<file path="config.mk">
export PLATFORM = asap7
export DESIGN_NAME = ps2_voice_alloc
export DESIGN_NICKNAME = d
export VERILOG_FILES = /design/src/rtl/ps2_voice_alloc.sv
export SDC_FILE = /design/constraint.sdc
export NUM_CORES = 1
export LEC_CHECK = 0
export BUFFER_PORTS_ARGS = -buffer_cell BUFx2_ASAP7_75t_R
export CORE_MARGIN = 1
export CORE_UTILIZATION = 40
export CORNER = TC
export CTS_CLUSTER_SIZE = 30
export DETAILED_ROUTE_END_ITERATION = 6
export GPL_TIMING_DRIVEN = 0
export PLACE_DENSITY = 0.61
export SLEW_MARGIN = 20
export SYNTH_ARGS = -nofsm -noshare
export SYNTH_HDL_FRONTEND = slang
export SYNTH_SLANG_ARGS = --single-unit
</file>
<file path="constraint.sdc">
# times in ps, capacitances in fF
create_clock -name clk -period 610 [get_ports clk]
set_input_delay 91.5 -clock clk [delete_from_list [all_inputs] [get_ports clk]]
set_output_delay 91.5 -clock clk [all_outputs]
set_load 0.5 [all_outputs]
</file>
<file path="src/rtl/ps2_voice_alloc.sv">
// Polyphonic voice allocator: parses a PS/2 scan-code stream and assigns held keys
// to a fixed pool of voice slots, stealing the least-recently-allocated slot when full.
module ps2_voice_alloc #(
  parameter int VOICES = 4
) (
  input  logic                  clk,
  input  logic                  clrn,
  input  logic [7:0]            data,
  input  logic                  ready,
  input  logic                  all_off,
  output logic [8*VOICES-1:0]   voice_key,
  output logic [VOICES-1:0]     voice_on,
  output logic                  evt,
  output logic [2:0]            evt_slot,
  output logic                  evt_on,
  output logic [3:0]            held
);

  typedef enum logic [1:0] {
    IDLE   = 2'd0,
    BRK    = 2'd1,
    EXT    = 2'd2,
    EXTBRK = 2'd3
  } state_t;

  localparam logic [2:0] OLDEST = 3'(VOICES - 1);

  function automatic logic [3:0] popcount(input logic [VOICES-1:0] v);
    logic [3:0] cnt;
    cnt = 4'd0;
    for (int i = 0; i < VOICES; i++) begin
      cnt = cnt + {3'b000, v[i]};
    end
    return cnt;
  endfunction

  state_t                   state_r, state_s;
  logic [VOICES-1:0][7:0]   key_r, key_s;
  logic [VOICES-1:0][2:0]   rank_r, rank_s;
  logic [VOICES-1:0]        on_r, on_s;
  logic                     evt_r, evt_s;
  logic [2:0]               evt_slot_r, evt_slot_s;
  logic                     evt_on_r, evt_on_s;
  logic [3:0]               held_r;

  logic                     match_hit_s, free_hit_s;
  logic [2:0]               match_idx_s, free_idx_s, lru_idx_s, alloc_idx_s, alloc_rank_s;
  logic                     make_s, brk_s;

  // Slot search: sounding-key match, lowest free slot, oldest slot and its rank
  always_comb begin
    match_hit_s  = 1'b0;
    match_idx_s  = 3'd0;
    free_hit_s   = 1'b0;
    free_idx_s   = 3'd0;
    lru_idx_s    = 3'd0;
    alloc_rank_s = 3'd0;
    // Scan downward so the lowest index wins
    for (int i = VOICES - 1; i >= 0; i--) begin
      match_hit_s = (on_r[i] && (key_r[i] == data)) ? 1'b1   : match_hit_s;
      match_idx_s = (on_r[i] && (key_r[i] == data)) ? 3'(i)  : match_idx_s;
      free_hit_s  = (!on_r[i]) ? 1'b1  : free_hit_s;
      free_idx_s  = (!on_r[i]) ? 3'(i) : free_idx_s;
      lru_idx_s   = (rank_r[i] == OLDEST) ? 3'(i) : lru_idx_s;
    end
    alloc_idx_s = free_hit_s ? free_idx_s : lru_idx_s;
    for (int i = 0; i < VOICES; i++) begin
      alloc_rank_s = (3'(i) == alloc_idx_s) ? rank_r[i] : alloc_rank_s;
    end
  end

  // Parser transition and next voice/rank/event state for the accepted byte
  always_comb begin
    state_s    = state_r;
    key_s      = key_r;
    rank_s     = rank_r;
    on_s       = on_r;
    evt_s      = 1'b0;
    evt_slot_s = evt_slot_r;
    evt_on_s   = evt_on_r;
    make_s     = 1'b0;
    brk_s      = 1'b0;

    if (all_off) begin
      state_s = IDLE;
      on_s    = '0;
    end else if (ready) begin
      case (state_r)
        IDLE: begin
          if (data == 8'hF0) begin
            state_s = BRK;
          end else if (data == 8'hE0) begin
            state_s = EXT;
          end else if (data == 8'h00) begin
            state_s = IDLE;
          end else begin
            make_s = 1'b1;
          end
        end
        BRK: begin
          state_s = IDLE;
          brk_s   = 1'b1;
        end
        EXT:     state_s = (data == 8'hF0) ? EXTBRK : IDLE;
        EXTBRK:  state_s = IDLE;
        default: state_s = IDLE;
      endcase
    end else begin
      state_s = state_r;
    end

    // A repeated make of a sounding key is typematic and leaves everything alone
    if (make_s && !match_hit_s) begin
      for (int i = 0; i < VOICES; i++) begin
        if (3'(i) == alloc_idx_s) begin
          key_s[i]  = data;
          on_s[i]   = 1'b1;
          rank_s[i] = 3'd0;
        end else if (rank_r[i] < alloc_rank_s) begin
          rank_s[i] = rank_r[i] + 3'd1;
        end else begin
          rank_s[i] = rank_r[i];
        end
      end
      evt_s      = 1'b1;
      evt_slot_s = alloc_idx_s;
      evt_on_s   = 1'b1;
    end else if (brk_s && match_hit_s) begin
      for (int i = 0; i < VOICES; i++) begin
        on_s[i] = (3'(i) == match_idx_s) ? 1'b0 : on_r[i];
      end
      evt_s      = 1'b1;
      evt_slot_s = match_idx_s;
      evt_on_s   = 1'b0;
    end else begin
      evt_s = 1'b0;
    end
  end

  // State registers; ranks start as the identity permutation
  always_ff @(posedge clk or posedge clrn) begin
    if (clrn) begin
      state_r    <= IDLE;
      key_r      <= '0;
      on_r       <= '0;
      evt_r      <= 1'b0;
      evt_slot_r <= 3'd0;
      evt_on_r   <= 1'b0;
      held_r     <= 4'd0;
      for (int i = 0; i < VOICES; i++) begin
        rank_r[i] <= 3'(i);
      end
    end else begin
      state_r    <= state_s;
      key_r      <= key_s;
      rank_r     <= rank_s;
      on_r       <= on_s;
      evt_r      <= evt_s;
      evt_slot_r <= evt_slot_s;
      evt_on_r   <= evt_on_s;
      held_r     <= popcount(on_s);
    end
  end

  assign voice_key = key_r;
  assign voice_on  = on_r;
  assign evt       = evt_r;
  assign evt_slot  = evt_slot_r;
  assign evt_on    = evt_on_r;
  assign held      = held_r;

endmodule

</file>
<file path="asap7_excerpts/config.mk">
# Excerpt of asap7/config.mk
# A value set with ?= is a default, which the design's own settings replace.
export DONT_USE_CELLS          = *x1p*_ASAP7* *xp*_ASAP7*
export DONT_USE_CELLS          += SDF* ICG*
export IO_PLACER_H             ?= M4
export IO_PLACER_V             ?= M5
export PLACE_DENSITY ?= 0.60
export MIN_ROUTING_LAYER       ?= M2
export MIN_CLK_ROUTING_LAYER   ?= M4
export MAX_ROUTING_LAYER       ?= M7
</file>
<file path="asap7_excerpts/tech.lef">
# Excerpt of asap7/lef/asap7_tech_1x_201209.lef
LAYER M2
  TYPE ROUTING ;
  DIRECTION HORIZONTAL ;
  WIDTH 0.018 ;
  PITCH 0.045 0.036 ;
END M2
LAYER M3
  TYPE ROUTING ;
  DIRECTION VERTICAL ;
  PITCH 0.036 ;
  WIDTH 0.018 ;
END M3
LAYER M4
  TYPE ROUTING ;
  DIRECTION HORIZONTAL ;
  PITCH 0.048 ;
  WIDTH 0.024 ;
END M4
LAYER M5
  TYPE ROUTING ;
  DIRECTION VERTICAL ;
  PITCH 0.048 ;
  WIDTH 0.024 ;
END M5
LAYER M6
  TYPE ROUTING ;
  DIRECTION HORIZONTAL ;
  PITCH 0.064 ;
  WIDTH 0.032 ;
END M6
LAYER M7
  TYPE ROUTING ;
  DIRECTION VERTICAL ;
  PITCH 0.064 ;
  WIDTH 0.032 ;
  TYPE ROUTING ;
  DIRECTION VERTICAL ;
END M7
# Excerpt of asap7/lef/asap7sc7p5t_28_R_1x_220121a.lef
SITE asap7sc7p5t
  CLASS CORE ;
  SIZE 0.054 BY 0.270 ;
END asap7sc7p5t
</file>
<file path="asap7_excerpts/setRC.tcl">
# Excerpt of asap7/setRC.tcl
# kohm/um and fF/um, for estimates until the routed wires are extracted.
set_layer_rc -layer M2 -resistance 4.62311E-02 -capacitance 1.84542E-01
set_layer_rc -layer M3 -resistance 3.63251E-02 -capacitance 1.53955E-01
set_layer_rc -layer M4 -resistance 2.03083E-02 -capacitance 1.89434E-01
set_layer_rc -layer M5 -resistance 1.93005E-02 -capacitance 1.71593E-01
set_layer_rc -layer M6 -resistance 1.18619E-02 -capacitance 1.76146E-01
set_layer_rc -layer M7 -resistance 1.25311E-02 -capacitance 1.47030E-01
set_wire_rc -signal -resistance 3.23151E-02 -capacitance 1.73323E-01
set_wire_rc -clock -resistance 5.13971E-02 -capacitance 1.44549E-01
</file>
<file path="asap7_excerpts/cells.lib">
/* Excerpt of the cell library that the flow read, with its values unchanged. Cells: for some kinds
   of gate, the type with the most total area after synthesis of run 1. Some cells of the worst
   setup path after layout of run 1 are included. Delay tables are given for some arcs of that path,
   cut to the rows and columns near its slews and loads. Of an arc's conditions, only those that set
   its delay on the path are kept. All files have the units and conditions of the first. Everything
   else is left out. */
/* asap7/lib/NLDM/asap7sc7p5t_AO_RVT_TT_nldm_211120.lib.gz */
library (asap7sc7p5t_AO_RVT_TT_nldm_211120) {
  delay_model : table_lookup;
  capacitive_load_unit (1,ff);
  leakage_power_unit : "1pW";
  time_unit : "1ps";
  voltage_unit : "1V";
  nom_temperature : 25;
  nom_voltage : 0.7;
  operating_conditions (PVT_0P7V_25C) {
    process : 1;
    temperature : 25;
    voltage : 0.7;
  }
  lu_table_template (delay_template_7x7_x1) {
    variable_1 : input_net_transition;
    variable_2 : total_output_net_capacitance;
  }
  cell (AO32x1_ASAP7_75t_R) {
    area : 0.11664;
    pin (Y) {
      direction : output;
      function : "(A1 * A2 * A3) + (B1 * B2)";
      timing () {
        related_pin : "B2";
        timing_sense : positive_unate;
        timing_type : combinational;
        when : "(A1 * A2 * !A3 * B1)";
        cell_fall (delay_template_7x7_x1) {
          index_1 ("20, 40, 80");
          index_2 ("1.44, 2.88, 5.76, 11.52");
          values ( \
            "36.674, 42.4203, 52.5362, 71.5916", \
            "43.3726, 49.0534, 59.1734, 78.2181", \
            "54.0789, 59.9795, 70.2046, 89.2838" \
          );
        }
      }
    }
    pin (A1) {
      direction : input;
      capacitance : 0.502399;
      rise_capacitance : 0.498511;
      fall_capacitance : 0.502399;
    }
    pin (A2) {
      direction : input;
      capacitance : 0.416872;
      rise_capacitance : 0.416872;
      fall_capacitance : 0.413182;
    }
    pin (A3) {
      direction : input;
      capacitance : 0.465327;
      rise_capacitance : 0.465327;
      fall_capacitance : 0.461051;
    }
    pin (B1) {
      direction : input;
      capacitance : 0.443051;
      rise_capacitance : 0.443051;
      fall_capacitance : 0.443037;
    }
    pin (B2) {
      direction : input;
      capacitance : 0.401133;
      rise_capacitance : 0.401133;
      fall_capacitance : 0.395474;
    }
  }
}
/* asap7/lib/NLDM/asap7sc7p5t_INVBUF_RVT_TT_nldm_220122.lib.gz */
library (asap7sc7p5t_INVBUF_RVT_TT_nldm_211120) {
  lu_table_template (delay_template_7x7_x1) {
    variable_1 : input_net_transition;
    variable_2 : total_output_net_capacitance;
  }
  cell (BUFx6f_ASAP7_75t_R) {
    area : 0.1458;
    pin (Y) {
      direction : output;
      function : "A";
      timing () {
        related_pin : "A";
        timing_sense : positive_unate;
        timing_type : combinational;
        cell_rise (delay_template_7x7_x1) {
          index_1 ("10, 20, 40");
          index_2 ("5.76, 11.52");
          values ( \
            "18.8364, 23.095", \
            "22.1322, 26.3731", \
            "27.1907, 31.4782" \
          );
        }
      }
    }
    pin (A) {
      direction : input;
      capacitance : 1.20287;
      rise_capacitance : 1.20169;
      fall_capacitance : 1.20287;
    }
  }
  cell (INVx1_ASAP7_75t_R) {
    area : 0.04374;
    pin (Y) {
      direction : output;
      function : "!A";
      timing () {
        related_pin : "A";
        timing_sense : negative_unate;
        timing_type : combinational;
        cell_rise (delay_template_7x7_x1) {
          index_1 ("10, 20");
          index_2 ("0.72, 1.44");
          values ( \
            "8.69936, 11.6159", \
            "11.5932, 15.2686" \
          );
        }
      }
    }
    pin (A) {
      direction : input;
      capacitance : 0.619928;
      rise_capacitance : 0.619928;
      fall_capacitance : 0.619647;
    }
  }
}
/* asap7/lib/NLDM/asap7sc7p5t_OA_RVT_TT_nldm_211120.lib.gz */
library (asap7sc7p5t_OA_RVT_TT_nldm_211120) {
  cell (OA21x2_ASAP7_75t_R) {
    area : 0.10206;
    leakage_power () {
      value : 177.822;
    }
    pin (Y) {
      direction : output;
      function : "(A1 * B) + (A2 * B)";
    }
    pin (A1) {
      direction : input;
      capacitance : 0.554684;
      rise_capacitance : 0.547145;
      fall_capacitance : 0.554684;
    }
    pin (A2) {
      direction : input;
      capacitance : 0.584891;
      rise_capacitance : 0.583924;
      fall_capacitance : 0.584891;
    }
    pin (B) {
      direction : input;
      capacitance : 0.572654;
      rise_capacitance : 0.572654;
      fall_capacitance : 0.565111;
    }
  }
}
/* asap7/lib/NLDM/asap7sc7p5t_SEQ_RVT_TT_nldm_220123.lib */
library (asap7sc7p5t_SEQ_RVT_TT_nldm_220123) {
  lu_table_template (delay_template_7x7) {
    variable_1 : input_net_transition;
    variable_2 : total_output_net_capacitance;
  }
  cell (DFFASRHQNx1_ASAP7_75t_R) {
    area : 0.37908;
    leakage_power () {
      value : 288.555;
    }
    pin (QN) {
      direction : output;
      function : "IQN";
      timing () {
        related_pin : "CLK";
        timing_sense : non_unate;
        timing_type : rising_edge;
        cell_rise (delay_template_7x7) {
          index_1 ("10, 20, 40, 80");
          index_2 ("2.88, 5.76");
          values ( \
            "66.7304, 80.8384", \
            "70.0939, 84.197", \
            "75.668, 89.7751", \
            "83.5705, 97.6775" \
          );
        }
      }
    }
    pin (CLK) {
      direction : input;
      capacitance : 0.462899;
      rise_capacitance : 0.462899;
      fall_capacitance : 0.461096;
    }
    pin (D) {
      direction : input;
      capacitance : 0.561679;
      rise_capacitance : 0.561679;
      fall_capacitance : 0.558755;
    }
    pin (RESETN) {
      direction : input;
      capacitance : 0.73979;
      rise_capacitance : 0.73979;
      fall_capacitance : 0.737324;
    }
    pin (SETN) {
      direction : input;
      capacitance : 1.07945;
      rise_capacitance : 1.07724;
      fall_capacitance : 1.07945;
    }
    ff (IQN,IQNN) {
      clear : "!SETN";
      clocked_on : "CLK";
      next_state : "!D";
      preset : "!RESETN";
    }
  }
}
/* asap7/lib/NLDM/asap7sc7p5t_SIMPLE_RVT_TT_nldm_211120.lib.gz */
library (asap7sc7p5t_SIMPLE_RVT_TT_nldm_211120) {
  lu_table_template (delay_template_7x7_x1) {
    variable_1 : input_net_transition;
    variable_2 : total_output_net_capacitance;
  }
  cell (FAx1_ASAP7_75t_R) {
    area : 0.20412;
    pin (CON) {
      direction : output;
      function : "(!A * !B) + (!A * !CI) + (!B * !CI)";
    }
    pin (SN) {
      direction : output;
      function : "(A * B * !CI) + (A * !B * CI) + (!A * B * CI) + (!A * !B * !CI)";
      timing () {
        related_pin : "B";
        timing_sense : positive_unate;
        timing_type : combinational;
        when : "(!A * CI)";
        cell_fall (delay_template_7x7_x1) {
          index_1 ("20, 40");
          index_2 ("2.88, 5.76, 11.52");
          values ( \
            "82.0591, 135.794, 242.384", \
            "88.0844, 141.621, 248.016" \
          );
        }
      }
    }
    pin (A) {
      direction : input;
      capacitance : 1.82696;
      rise_capacitance : 1.82329;
      fall_capacitance : 1.82696;
    }
    pin (B) {
      direction : input;
      capacitance : 1.99671;
      rise_capacitance : 1.99586;
      fall_capacitance : 1.99671;
    }
    pin (CI) {
      direction : input;
      capacitance : 1.49446;
      rise_capacitance : 1.4923;
      fall_capacitance : 1.49446;
    }
  }
  cell (NAND2x1_ASAP7_75t_R) {
    area : 0.08748;
    leakage_power () {
      value : 91.2355;
    }
    pin (Y) {
      direction : output;
      function : "(!A) + (!B)";
    }
    pin (A) {
      direction : input;
      capacitance : 0.990183;
      rise_capacitance : 0.990183;
      fall_capacitance : 0.953971;
    }
    pin (B) {
      direction : input;
      capacitance : 0.990331;
      rise_capacitance : 0.988843;
      fall_capacitance : 0.990331;
    }
  }
  cell (OR5x1_ASAP7_75t_R) {
    area : 0.11664;
    pin (Y) {
      direction : output;
      function : "(A) + (B) + (C) + (D) + (E)";
      timing () {
        related_pin : "E";
        timing_sense : positive_unate;
        timing_type : combinational;
        cell_fall (delay_template_7x7_x1) {
          index_1 ("5, 10, 20");
          index_2 ("0.72, 1.44");
          values ( \
            "45.4282, 49.9858", \
            "46.5301, 51.051", \
            "48.4148, 52.9409" \
          );
        }
      }
    }
    pin (A) {
      direction : input;
      capacitance : 0.516661;
      rise_capacitance : 0.516661;
      fall_capacitance : 0.515297;
    }
    pin (B) {
      direction : input;
      capacitance : 0.469667;
      rise_capacitance : 0.458156;
      fall_capacitance : 0.469667;
    }
    pin (C) {
      direction : input;
      capacitance : 0.468006;
      rise_capacitance : 0.456165;
      fall_capacitance : 0.468006;
    }
    pin (D) {
      direction : input;
      capacitance : 0.468636;
      rise_capacitance : 0.457041;
      fall_capacitance : 0.468636;
    }
    pin (E) {
      direction : input;
      capacitance : 0.505944;
      rise_capacitance : 0.493509;
      fall_capacitance : 0.505944;
    }
  }
  cell (XNOR2x2_ASAP7_75t_R) {
    area : 0.16038;
    leakage_power () {
      value : 236.537;
    }
    pin (Y) {
      direction : output;
      function : "(A * B) + (!A * !B)";
    }
    pin (A) {
      direction : input;
      capacitance : 0.972655;
      rise_capacitance : 0.968393;
      fall_capacitance : 0.972655;
    }
    pin (B) {
      direction : input;
      capacitance : 0.940348;
      rise_capacitance : 0.940348;
      fall_capacitance : 0.83577;
    }
  }
}
</file>
=== Yosys cells after proc, flatten, opt, wreduce, memory -nomap -nowiden ===
Index checks and enable logic that the tools add are counted.

* Flip-flop bits (word level): 59
* Word-level logic and storage cells: 138
* Output and inout port bits: 45
* Input port bits: 12

* Equality and inequality tests: 20
* $add $sub $neg: 7
* Reduce and logical (&&, ||, !) cells: 27
* Order comparisons: 4
* Multiplexer cells: 66

{| class="wikitable"
|+ Operators with widths
! kind !! count
|-
| 2-to-1 mux 3 bit || 14
|-
| 2-to-1 mux 2 bit || 19
|-
| == test 8 bit || 4
|-
| 2-to-1 mux 1 bit || 29
|-
| AND reduction 2 bit || 9
|-
| == test 8 bit (second input constant) || 2
|-
| adder 3 x 1 -> 3 bit (second input constant) || 4
|-
| == test 3 x 2 -> 1 bit (second input constant) || 4
|-
| less-than comparator 3 bit || 4
|-
| 2-to-1 mux 4 bit || 3
|-
| nonzero test 2 bit || 6
|-
| == test 2 bit (first input constant) || 4
|-
| zero test 8 bit || 1
|-
| logical AND 1 bit || 6
|-
| zero test 3 bit || 2
|-
| one-hot mux 2 bit (3 select lines) || 1
|-
| != test 5 bit (second input constant) || 1
|-
| adder 3 x 1 -> 4 bit || 1
|-
| == test 1 x 2 -> 1 bit (first input constant) || 2
|-
| == test 2 bit (second input constant) || 2
|-
| adder 2 x 1 -> 3 bit || 1
|-
| adder 1 x 1 -> 2 bit || 1
|-
| == test 2 x 1 -> 1 bit (second input constant) || 1
|-
| zero test 2 bit || 1
|-
| other kinds (2) || 2
|}

=== Longest topological paths before layout ===
Gate-level depths: netlist of run 1.

* Depth after elaboration: 14
* Gate-level depth with buffers: 13
* Depth with buffers taken out: 10

=== Worst setup path before layout of run 1 ===
No wires, ideal clock.

* Kind: input-to-reg
* Start: in data[3]
* End: reg held_r[1] (netlist: held[1])
* Required time: 602.0 ps
* Library setup time: 8.0 ps
* Setup slack: 79.2 ps
* Arrival time: 522.8 ps
* Path buffers: 3
* Stages: 13
* Cell sequence: BUFx4f > XNOR2x2 > OR5x1 > OR5x1 > NAND2x1 > OR3x2 > BUFx6f > INVx3 > BUFx3 > AO32x1 > FAx1 > OR3x1 > AND2x2

* Cells in the longest elaborated chain, start to end: 13
* Elaborated cells between the ends (all ways): 41
* Those cells by class: add/sub: 3; eq/ne: 9; mux: 20; reduce/logical: 9

{| class="wikitable"
|+ RTL lines
! element !! line !! source
|-
| from (decl) || 8 || <nowiki>input logic [7:0] data,</nowiki>
|-
| == test 8 bit || 60, 61 ||
|-
| logical AND 1 bit || 60, 61 ||
|-
| 2-to-1 mux 2 bit (4 in a row) || 61 || <nowiki>match_idx_s = (on_r[i] && (key_r[i] == data)) ? 3'(i) : match_idx_s;</nowiki>
|-
| == test 1 x 2 -> 1 bit || 130 || <nowiki>on_s[i] = (3'(i) == match_idx_s) ? 1'b0 : on_r[i];</nowiki>
|-
| 2-to-1 mux 1 bit || 130 ||
|-
| 2-to-1 mux 4 bit || 128 || <nowiki>end else if (brk_s && match_hit_s) begin</nowiki>
|-
| 2-to-1 mux 4 bit (*) || 113 || <nowiki>if (make_s && !match_hit_s) begin</nowiki>
|-
| named net on_s[1] || 40 || <nowiki>logic [VOICES-1:0] on_r, on_s;</nowiki>
|-
| adder 1 x 1 -> 2 bit (*) || 32 || <nowiki>cnt = cnt + {3'b000, v[i]};</nowiki>
|-
| adder 2 x 1 -> 3 bit (*) || 32 ||
|-
| adder 3 x 1 -> 4 bit (*) || 32 ||
|-
| to (signal assigned) || 161 || <nowiki>held_r <= popcount(on_s);</nowiki>
|-
| to (decl) || 44 || <nowiki>logic [3:0] held_r;</nowiki>
|}

Mark *: on every way through the listed nets, which the timed path passes. The rest lies on a longest branch.
A chain may end at the register's enable or synchronous reset.

=== Worst setup path after layout of run 1 ===
* Start: reg key_r (netlist bit voice_key[17])
* End: reg held_r[2] (netlist: held[2])

* Cells in the longest elaborated chain, start to end: 12
* Elaborated cells between the ends (all ways): 24
* Those cells by class: add/sub: 3; eq/ne: 4; mux: 12; reduce/logical: 5

{| class="wikitable"
|+ RTL lines
! element !! line !! source
|-
| from (decl) || 38 || <nowiki>logic [VOICES-1:0][7:0] key_r, key_s;</nowiki>
|-
| from (signal assigned) || 155 || <nowiki>key_r <= key_s;</nowiki>
|-
| == test 8 bit (*) || 60, 61 ||
|-
| logical AND 1 bit (*) || 60, 61 ||
|-
| 2-to-1 mux 2 bit (3 in a row) || 61 ||
|-
| == test 1 x 2 -> 1 bit || 130 ||
|-
| 2-to-1 mux 1 bit || 130 ||
|-
| 2-to-1 mux 4 bit || 128 ||
|-
| 2-to-1 mux 4 bit (*) || 113 ||
|-
| named net on_s[1] || 40 ||
|-
| adder 1 x 1 -> 2 bit (*) || 32 ||
|-
| adder 2 x 1 -> 3 bit (*) || 32 ||
|-
| adder 3 x 1 -> 4 bit (*) || 32 ||
|}

Marks and branches as above.

=== The excerpt's cells in the synthesized netlist of run 1 ===
{| class="wikitable"
|+ Instances and area
! library cell !! count !! total area (µm²)
|-
| DFFASRHQNx1 || 57 || 21.608
|-
| XNOR2x2 || 30 || 4.811
|-
| OA21x2 || 45 || 4.593
|-
| NAND2x1 || 44 || 3.849
|-
| INVx1 || 66 || 2.887
|-
| AO32x1 || 9 || 1.050
|-
| BUFx6f || 4 || 0.583
|-
| OR5x1 || 4 || 0.467
|-
| FAx1 || 1 || 0.204
|-
| types not in the excerpt (34) || 184 || 19.071
|-
| total || 444 || 59.122
|}

=== Worst setup path after layout of run 1, arc by arc ===
Loads are pin plus wire capacitance. Wire resistance can move a delay away from a plain table lookup.

* Kind: reg-to-reg
* Launch clock arrival: 61.5 ps

{| class="wikitable"
|+ Arcs
! library cell !! arc !! transitions !! wire delay to the input (ps) !! slew at the input (ps) !! load (fF) !! cell delay (ps)
|-
| DFFASRHQNx1 || CLK->QN || rise->rise || 0.0 || 20.6 || 2.95 || 70.5
|-
| XNOR2x2 || B->Y || rise->fall || 0.4 || 40.5 || 0.71 || 40.4
|-
| OR5x1 || E->Y || fall->fall || 0.1 || 9.6 || 0.65 || 46.0
|-
| OR5x1 || A->Y || fall->fall || 0.1 || 15.7 || 2.73 || 49.6
|-
| NAND2x1 || A->Y || fall->rise || 0.4 || 31.3 || 2.22 || 25.8
|-
| OR3x2 || B->Y || rise->rise || 0.3 || 30.1 || 1.83 || 24.3
|-
| BUFx6f || A->Y || rise->rise || 0.2 || 12.3 || 10.03 || 22.3
|-
| INVx3 || A->Y || rise->fall || 1.2 || 20.3 || 4.84 || 13.6
|-
| BUFx3 || A->Y || fall->fall || 0.5 || 16.6 || 10.73 || 31.1
|-
| AO32x1 || B2->Y || fall->fall || 3.2 || 32.4 || 2.92 || 46.6
|-
| FAx1 || B->SN || fall->fall || 0.2 || 26.8 || 2.96 || 84.8
|-
| OR3x1 || B->Y || fall->fall || 0.4 || 90.1 || 1.20 || 46.0
|-
| INVx1 || A->Y || fall->rise || 0.1 || 16.9 || 0.66 || 10.4
|}

* Arrival time: 579.9 ps
* Required time: 654.2 ps
* Setup slack: 74.3 ps

==> reports/metrics.csv, run 1 <==
stage,metric,value,unit
routing,dr_wl_m3,627,um
worst_setup_path,crit_path_end_kind,flop,
die,coreArea,143.7,um^2
routing,wire_per_inst,1.956,um
finish,fin_area,70.41,um^2
synthesis,synth.distinct_cells,43,
global_route,gr-total-overflow,0,
sta,clock.fmax,1867,MHz
synthesis,ys_top_cells_by_area,"DFFASRHQNx1 37%, XNOR2x2 8.1%, OA21x2 7.8%, NAND2x1 6.5%, INVx1 4.9%",
die,start_util,41.14,%
synthesis,yosys_register_bits,57,
finish,nets,576,
finish,area_delta_synth_final,19.09,%
worst_setup_path,cp.arrival,580,ps
routing,wirelength,1.283,mm
die,dieWidth,14.16,um
worst_setup_path,crit-reg2reg-launch,voice_key[17],
routing,wl_m2,503,um
worst_setup_path,worstSetupPathType,flop to flop,
worst_setup_path,crit_path_max_fanout,10,
routing,drc,0,
worst_setup_path,rr_worst_depth,12,
clock_network,cts_htree_levels,3,
routing,drtIter0Drc,96,
worst_setup_path,required,654,ps
sta,fin_ws,74.30,ps
clock_network,clk_transition_reported_paths,21,ps
placement,gp_congestion,0.5425,
synthesis,synthCells,444,
global_route,grt.total_usage,8.175,%
sta,period_share,87.82,%
finish,drive_above_1_share,39.08,%
clock_network,cts-buffers-inserted,9,
placement,placed_area,68.35,um^2
routing,num_vias,4375,
die,num_rows,44,
finish,layout_commonest_cell,INVx1,
die,die_h,14.16,um
placement,dp_slack,20.36,ps
clock_network,cts.sinks,57,
sta,finalSetupTns,0,ps
finish,layout_common_cells,"65 x INVx1, 57 x DFFASRHQNx1, 57 x TIEHIx1",
finish,antenna_cells,0,
clock_network,cts_tree,done,
global_route,grt_pass1_vias,4064,
synthesis,synth_area,59.12,um^2
clock_network,cts-root-buf,BUFx4,
die,io_pins,57,
synthesis,yosysWarnings,1,
sta,rsz0062_at_grt,false,
synthesis,synthFlopType,DFFASRHQNx1,
power_and_ir_drop,ir_worst_vdd,1.326,mV
synthesis,synth.top_cell.area_share,36.55,%
run,maxCapViolCount,0,
synthesis,async_reset_ff_share,100.0,%
die,die_area,200.4,um^2
global_route,grt_first_pass_wirelength,2.038,mm
routing,routed_via_density,6.669,
placement,dp_hpwl,965.3,um
sta,fin_skew,4.248,ps
sta,fin_crit,535.7,ps
global_route,grt_max_degree,24,
clock_network,worstSkewPairLatency,62,ps
sta,finalHoldViolCount,0,
min_path,hold_class,input pin to asynchronous set/reset pin,
power_and_ir_drop,p_leak,52.81,nW
synthesis,seq_area_frac_synth,36.55,%
routing,wl_m4,113,um
clock_network,holdBufCountCts,0,
clock_network,cts_setup_buffers,0,
clock_network,cts_max_path_buffers,2,
sta,relSlewSlack,70.88,%
sta,setup_viol,0,
routing,antenna_left,0,
worst_setup_path,startpoint_type,flop,
power_and_ir_drop,total_power,499.5,uW
routing,first_pass_iters,3,
worst_setup_path,reg2reg_to,held[2],
placement,port_buffers,49,
sta,tightest_slew,93.20,ps
power_and_ir_drop,power.density,7095,nW/um^2
worst_setup_path,rrSetupSlack,74,ps
synthesis,avgSynthCellArea,0.1332,um^2
sta,slew_violations,0,
synthesis,yosys.area.top_type,DFFASRHQNx1,
clock_network,cts_resized,0,
run_status,status,"finished, final reports clean",
## cells in the mapped netlist, types with 2 or more instances
cell type	count
OR5x1	4
XNOR2x2	30
DFFASRHQNx1	57
AO221x1	2
OAI22x1	6
AO21x1	22
OA211x2	9
OA22x2	3
AND2x2	13
OA31x2	3
NOR2x1	12
AO22x1	2
AOI21x1	4
OA33x2	2
NAND2x1	44
BUFx2	7
BUFx6f	4
OR4x1	9
INVx2	4
OR3x1	17
AND4x1	7
INVx1	66
OR2x2	7
NOR3x1	3
OAI21x1	10
BUFx3	13
AO32x1	9
OA21x2	45
BUFx4f	6
AND3x1	11
## metrics by stage
stage | std cells | util (%) | hold slack (ps)
global placement | 638 | 47.15 | 71.29
floorplan | 501 | - | 64.69
detailed placement | 640 | 47.56 | 72.42
finish | 656 | 49.00 | 42.43
CTS | 656 | 49.00 | 40.06
global route | 656 | 49.00 | 39.48
## metal layers
metal  part of all wire [%]  track usage, %
M6                        0               0
M3                       49           16.22
M7                        0               0
M4                      8.8           2.538
M5                      3.0           2.753
M2                       39           18.46
## worst max path at each step
stage,startpoint,to,slack (ps),cells past startpoint
5_1_grt,voice_key[17],held[2],54,12
4_1_cts,voice_key[17],held[2],72,12
3_5_place_dp,data[4],held[2],20,14
2_1_floorplan,data[3],held[1],79,13
6_report,voice_key[17],held[2],74,12
3_3_place_gp,data[4],held[1],23,14
## report_power, final
| group | leakage [nW] | total, mW | switching [mW] | internal [mW] |
|---|---|---|---|---|
| Clock | 2.68 | 0.103 | 0.0440 | 0.0593 |
| Combinational | 39.7 | 0.230 | 0.107 | 0.123 |
| Sequential | 10.4 | 0.166 | 0.0306 | 0.135 |
| Total | 52.8 | 0.500 | 0.182 | 0.318 |
## flip-flops by register name, indices dropped and copies added (netlist names)
signal     flops
evt_slot       2
state_r        2
voice_key     32
held           3
evt            1
evt_on         1
rank_r        12
voice_on       4
## critical path, stage by stage, from the launching register on
cell and delay (ps):
DFFASRHQNx1 70, XNOR2x2 40, OR5x1 46, OR5x1 50, NAND2x1 26, OR3x2 24
BUFx6f 22, INVx3 14, BUFx3 31, AO32x1 47, FAx1 85, OR3x1 46
INVx1 10
## kinds of logic (layout without fill, tap and decap cells)
family | Yosys count | after routing | synth area share [%]
compound gates | 122 | 122 | 23.82
buf+inv | 101 | 168 | 10.36
other cells | 2 | 59 | 0.1480
fa+ha+maj | 2 | 2 | 0.5672
flops | 57 | 57 | 36.55
xor+xnor | 30 | 30 | 8.138
simple gates | 130 | 130 | 20.42
## area by class of cell
cell class / count / area (um^2)
Fill cell: 780 / 73.29
Multi-Input combinational cell: 284 / 31.30
Sequential cell: 57 / 21.61
Timing Repair Buffer: 51 / 4.155
Inverter: 71 / 3.208
Buffer: 30 / 2.931
Tie cell: 59 / 2.581
Tap cell: 88 / 2.566
Clock buffer: 14 / 1.881
Clock inverter: 2 / 0.1750
Note: power is estimated with default switching activity, not from simulation.
==> run 2, diff against run 1 <==
CELL_PAD_IN_SITES_DETAIL_PLACEMENT = 1   (was default)
CELL_PAD_IN_SITES_GLOBAL_PLACEMENT = 1   (was default)
PLACE_DENSITY = 0.73   (was 0.61)
==> reports/metrics.csv, run 2 (synthesized netlist as in run 1, its figures left out) <==
stage,metric,value,unit
routing,dr_wl_m3,680,um
finish,n_fill_cell,1017,
worst_setup_path,startpoint_type,flop,
die,num_rows,44,
worst_setup_path,worstSetupPathType,flop to flop,
power_and_ir_drop,total_power,486.8,uW
power_and_ir_drop,ir_worst_vdd,1.402,mV
global_route,grt_pass1_vias,4210,
die,start_util,41.14,%
global_route,gr-total-overflow,0,
worst_setup_path,crit_path_end_kind,flop,
die,coreArea,143.7,um^2
sta,period_share,88.00,%
clock_network,cts-buffers-inserted,9,
finish,drive_above_1_share,38.98,%
placement,port_buffers,49,
placement,dp_hpwl,1.016,mm
finish,fin_util,48.73,%
routing,num_vias,4402,
finish,largest_register_ffs,32,
worst_setup_path,cp.arrival,582,ps
routing,first_pass_iters,4,
placement,placed_area,68.35,um^2
sta,clock.fmax,1863,MHz
finish,fin_area,70.03,um^2
global_route,grt_first_pass_wirelength,2.128,mm
sta,fin_skew,4.807,ps
power_and_ir_drop,switching_share,37.84,%
sta,tightest_slew,99.66,ps
clock_network,cts_htree_levels,3,
die,die_h,14.16,um
clock_network,cts_max_path_buffers,2,
sta,slew_violations,0,
power_and_ir_drop,p_leak,52.22,nW
routing,routed_via_density,6.721,
power_and_ir_drop,p_switching,184.2,uW
routing,wire_per_inst,2.067,um
sta,fin_ws,73.23,ps
routing,wirelength,1.354,mm
die,dieWidth,14.16,um
power_and_ir_drop,pwr-share-comb,47.6,%
routing,wl_m4,96,um
finish,antenna_cells,0,
clock_network,holdBufCountCts,0,
finish,layout_commonest_cell,INVx1,
die,die_area,200.4,um^2
sta,fin_crit,536.8,ps
power_and_ir_drop,internal-power,302.6,uW
worst_setup_path,required,655,ps
finish,instances_no_fill,655,
clock_network,clk_transition_reported_paths,22,ps
finish,area_delta_synth_final,18.45,%
sta,finalHoldViolCount,0,
power_and_ir_drop,pwr-share-seq,34.1,%
routing,antenna_left,0,
run,maxCapViolCount,0,
routing,drc,0,
power_and_ir_drop,p_clk_share,18.2,%
clock_network,cts_setup_buffers,0,
placement,dp_cells,640,
sta,setup_viol,0,
clock_network,cts_tree,done,
min_path,hold_class,input pin to asynchronous set/reset pin,
placement,dp_slack,21.75,ps
routing,drtIter0Drc,124,
finish,nets,576,
routing,wl_m2,540,um
placement,gp_congestion,0.5275,
sta,relSlewSlack,68.86,%
clock_network,worstSkewPairLatency,63,ps
sta,rsz0062_at_grt,false,
clock_network,cts-root-buf,BUFx4,
die,io_pins,57,
global_route,grt_max_degree,23,
power_and_ir_drop,power.density,6952,nW/um^2
global_route,grt.total_usage,8.556,%
clock_network,cts_resized,0,
finish,layout_common_cells,"65 x INVx1, 57 x BUFx2, 57 x DFFASRHQNx1, 57 x TIEHIx1, 45 x OA21x2",
run_status,status,"finished, final reports clean",
sta,whs,44.01,ps
worst_setup_path,crit_path_max_fanout,10,
sta,finalSetupTns,0,ps
clock_network,cts.sinks,57,
==> run 2: worst paths after layout <==
kind	slack, ps	to	depth (start not counted)	start
worst max-delay path	73	held[2]	12	voice_key[0]
worst min-delay path	44	voice_key[2]	2	clrn
worst max register to register	73	held[2]	12	voice_key[0]
worst min register to register	73	evt_slot[1]	2	evt_slot[1]
max in group asynchronous	468	rank_r[7]	3	clrn
min in group clk	55	voice_key[5]	2	data[5]
==> run 2: layer usage <==
metal | share of wire (%) | vias up | global-route usage, %
M3 | 50 | 204 | 17.25
M1 | - | 1664 | -
M6 | 0 | 0 | 0
M5 | 2.7 | 0 | 2.879
M7 | 0 | - | 0
M2 | 40 | 2498 | 19.60
M4 | 7.1 | 36 | 2.034
==> run 2: final cells by class <==
cell class,count,area (um^2),area share [%]
Tie cell,59,2.581,3.685
Clock inverter,3,0.2770,0.3956
Timing Repair Buffer,51,4.155,5.934
Tap cell,88,2.566,3.664
Clock buffer,12,1.400,1.999
Multi-Input combinational cell,284,31.30,44.70
Sequential cell,57,21.61,30.86
Buffer,30,2.931,4.185
Inverter,71,3.208,4.580
==> run 2: power by group through the flow <==
stage	sequential (mW)	clock, mW	combinational, mW
after detailed placement	0.169	0	0.231
after global routing	0.169	0.0948	0.243
after floorplan	0.164	0	0.192
after global placement	0.169	0	0.228
final	0.166	0.0887	0.232
after CTS	0.166	0.0905	0.233
==> run 2: critical path, cell delays in order, from the launching register on <==
cell         delay [ps]
DFFASRHQNx1          71
XNOR2x2              41
OR4x1                38
OR4x1                54
NAND2x1              30
OR3x2                24
BUFx6f               22
INVx3                14
BUFx3                32
AO32x1               46
FAx1                 86
OR3x1                46
INVx1                10
==> run 3, diff against run 2 <==
CORE_UTILIZATION = 44   (was 40)
PLACE_DENSITY = 0.79   (was 0.73)
==> reports/metrics.csv, run 3 (synthesized netlist as in run 1, its figures left out) <==
stage,metric,value,unit
global_route,grt.total_usage,9.393,%
die,die_h,13.59,um
power_and_ir_drop,power.density,7023,nW/um^2
finish,layout_common_cells,"65 x INVx1, 57 x BUFx2, 57 x DFFASRHQNx1, 57 x TIEHIx1, 45 x OA21x2",
clock_network,cts_setup_buffers,0,
worst_setup_path,worstSetupPathType,flop to flop,
power_and_ir_drop,total_power,492.8,uW
routing,wirelength,1.361,mm
routing,first_pass_iters,3,
power_and_ir_drop,pwr-share-comb,47.1,%
worst_setup_path,startpoint_type,flop,
placement,port_buffers,49,
global_route,grt_first_pass_wirelength,2.169,mm
die,io_pins,57,
die,num_rows,42,
run,maxCapViolCount,0,
clock_network,cts_htree_levels,3,
sta,finalHoldViolCount,0,
die,coreArea,131.0,um^2
finish,drive_above_1_share,39.08,%
sta,whs,36.19,ps
placement,dp_slack,20.45,ps
sta,tightest_slew,94.91,ps
finish,area_delta_synth_final,18.69,%
finish,antenna_cells,0,
die,start_util,45.12,%
min_path,hold_class,input pin to asynchronous set/reset pin,
clock_network,worstSkewPairLatency,63,ps
sta,period_share,88.12,%
sta,rsz0062_at_grt,false,
sta,clock.fmax,1860,MHz
die,die_area,184.7,um^2
placement,dp_cells,637,
finish,fin_util,53.55,%
finish,layout_commonest_cell,INVx1,
global_route,gr-usage-m2,20.23,%
sta,setup_viol,0,
power_and_ir_drop,p_clk_share,19.1,%
sta,fin_crit,537.5,ps
finish,instances_no_fill,652,
finish,largest_register_ffs,32,
power_and_ir_drop,internal-power,311.8,uW
sta,relSlewSlack,70.34,%
clock_network,cts.sinks,57,
worst_setup_path,crit_path_end_kind,flop,
clock_network,clk_transition_reported_paths,20,ps
clock_network,cts-root-buf,BUFx4,
power_and_ir_drop,p_leak,52.60,nW
sta,fin_ws,72.49,ps
routing,num_vias,4500,
global_route,m3_usage,19.78,%
run_status,status,"finished, final reports clean",
clock_network,holdBufCountCts,0,
worst_setup_path,cp.arrival,582,ps
finish,nets,577,
routing,wire_per_inst,2.087,um
routing,drc,0,
placement,dp_hpwl,1.049,mm
global_route,use_m4,2.593,%
power_and_ir_drop,p_switching,181.0,uW
routing,routed_via_density,6.902,
global_route,busiest_layer,M2,
worst_setup_path,required,655,ps
finish,multiInputGateArea,31.30,um^2
placement,placed_area,68.35,um^2
global_route,gr-total-overflow,0,
finish,seq_area,21.61,um^2
power_and_ir_drop,pwr-share-seq,33.8,%
power_and_ir_drop,ir_worst_vdd,1.816,mV
clock_network,cts_resized,0,
power_and_ir_drop,switching_share,36.72,%
sta,fin_skew,4.305,ps
routing,drtIter0Drc,92,
finish,fin_area,70.17,um^2
global_route,grt_pass1_vias,4418,
worst_setup_path,crit_path_max_fanout,10,
placement,gp_congestion,0.5573,
routing,antenna_left,0,
global_route,grt_max_degree,20,
clock_network,cts_max_path_buffers,2,
die,dieWidth,13.59,um
sta,finalSetupTns,0,ps
sta,slew_violations,0,
clock_network,cts-buffers-inserted,9,
finish,n_fill_cell,981,
clock_network,cts_tree,done,
run 3: changes by cell type in the layout (fill, tap and decap cells not counted):
| cell | before | now |
|---|---|---|
| BUFx8 | 0 | 2 |
| BUFx12 | 0 | 1 |
| INVx4 | 2 | 0 |
| BUFx10 | 2 | 3 |
| INVx5 | 1 | 0 |
| INVx3 | 1 | 2 |
| BUFx16f | 1 | 0 |
run 3: final timing paths:
| check | from | endpoint | slack, ps | cells after the start |
|---|---|---|---|---|
| worst max-delay path | voice_key[4] | held[2] | 72 | 12 |
| worst min-delay path | clrn | voice_key[17] | 36 | 2 |
| worst max register to register | voice_key[4] | held[2] | 72 | 12 |
| worst min register to register | rank_r[9] | rank_r[9] | 73 | 1 |
| max in group asynchronous | clrn | rank_r[10] | 471 | 4 |
| min in group clk | data[1] | voice_key[9] | 56 | 2 |
run 3: worst max-delay path, cell delays in order (launching register included):
cell and delay, ps:
DFFASRHQNx1 71, XNOR2x2 42, OR4x1 39, OR4x1 52, NAND2x1 28, OR3x2 24
BUFx6f 22, INVx3 14, BUFx3 32, AO32x1 46, FAx1 86, OR3x1 47
INVx1 11
run 3: layer usage:
metal	vias to the layer above	share of wire (%)	routed length [um]
M6	0	0	0
M4	45	8.3	113
M1	1666	-	-
M3	235	51	696
M5	0	3.0	41
M7	-	0	0
M2	2554	37	510
run 3: power groups by stage:
| stage | sequential [mW] | clock, mW | combinational [mW] |
|---|---|---|---|
| finish | 0.167 | 0.0940 | 0.232 |
| global route | 0.169 | 0.0995 | 0.244 |
| CTS | 0.167 | 0.0952 | 0.233 |
| detailed placement | 0.170 | 0 | 0.232 |
| global placement | 0.169 | 0 | 0.228 |
| floorplan | 0.164 | 0 | 0.192 |
run 3: area by class of cell:
| type | instances | share of cell area [%] |
|---|---|---|
| clock buffer | 14 | 2.493 |
| multi-input combinational | 284 | 44.61 |
| tie | 59 | 3.678 |
| tap | 84 | 3.491 |
| buffer | 30 | 4.176 |
| inverter | 71 | 4.571 |
| sequential | 57 | 30.79 |
| timing repair buffer | 52 | 6.088 |
| clock inverter | 1 | 0.1039 |
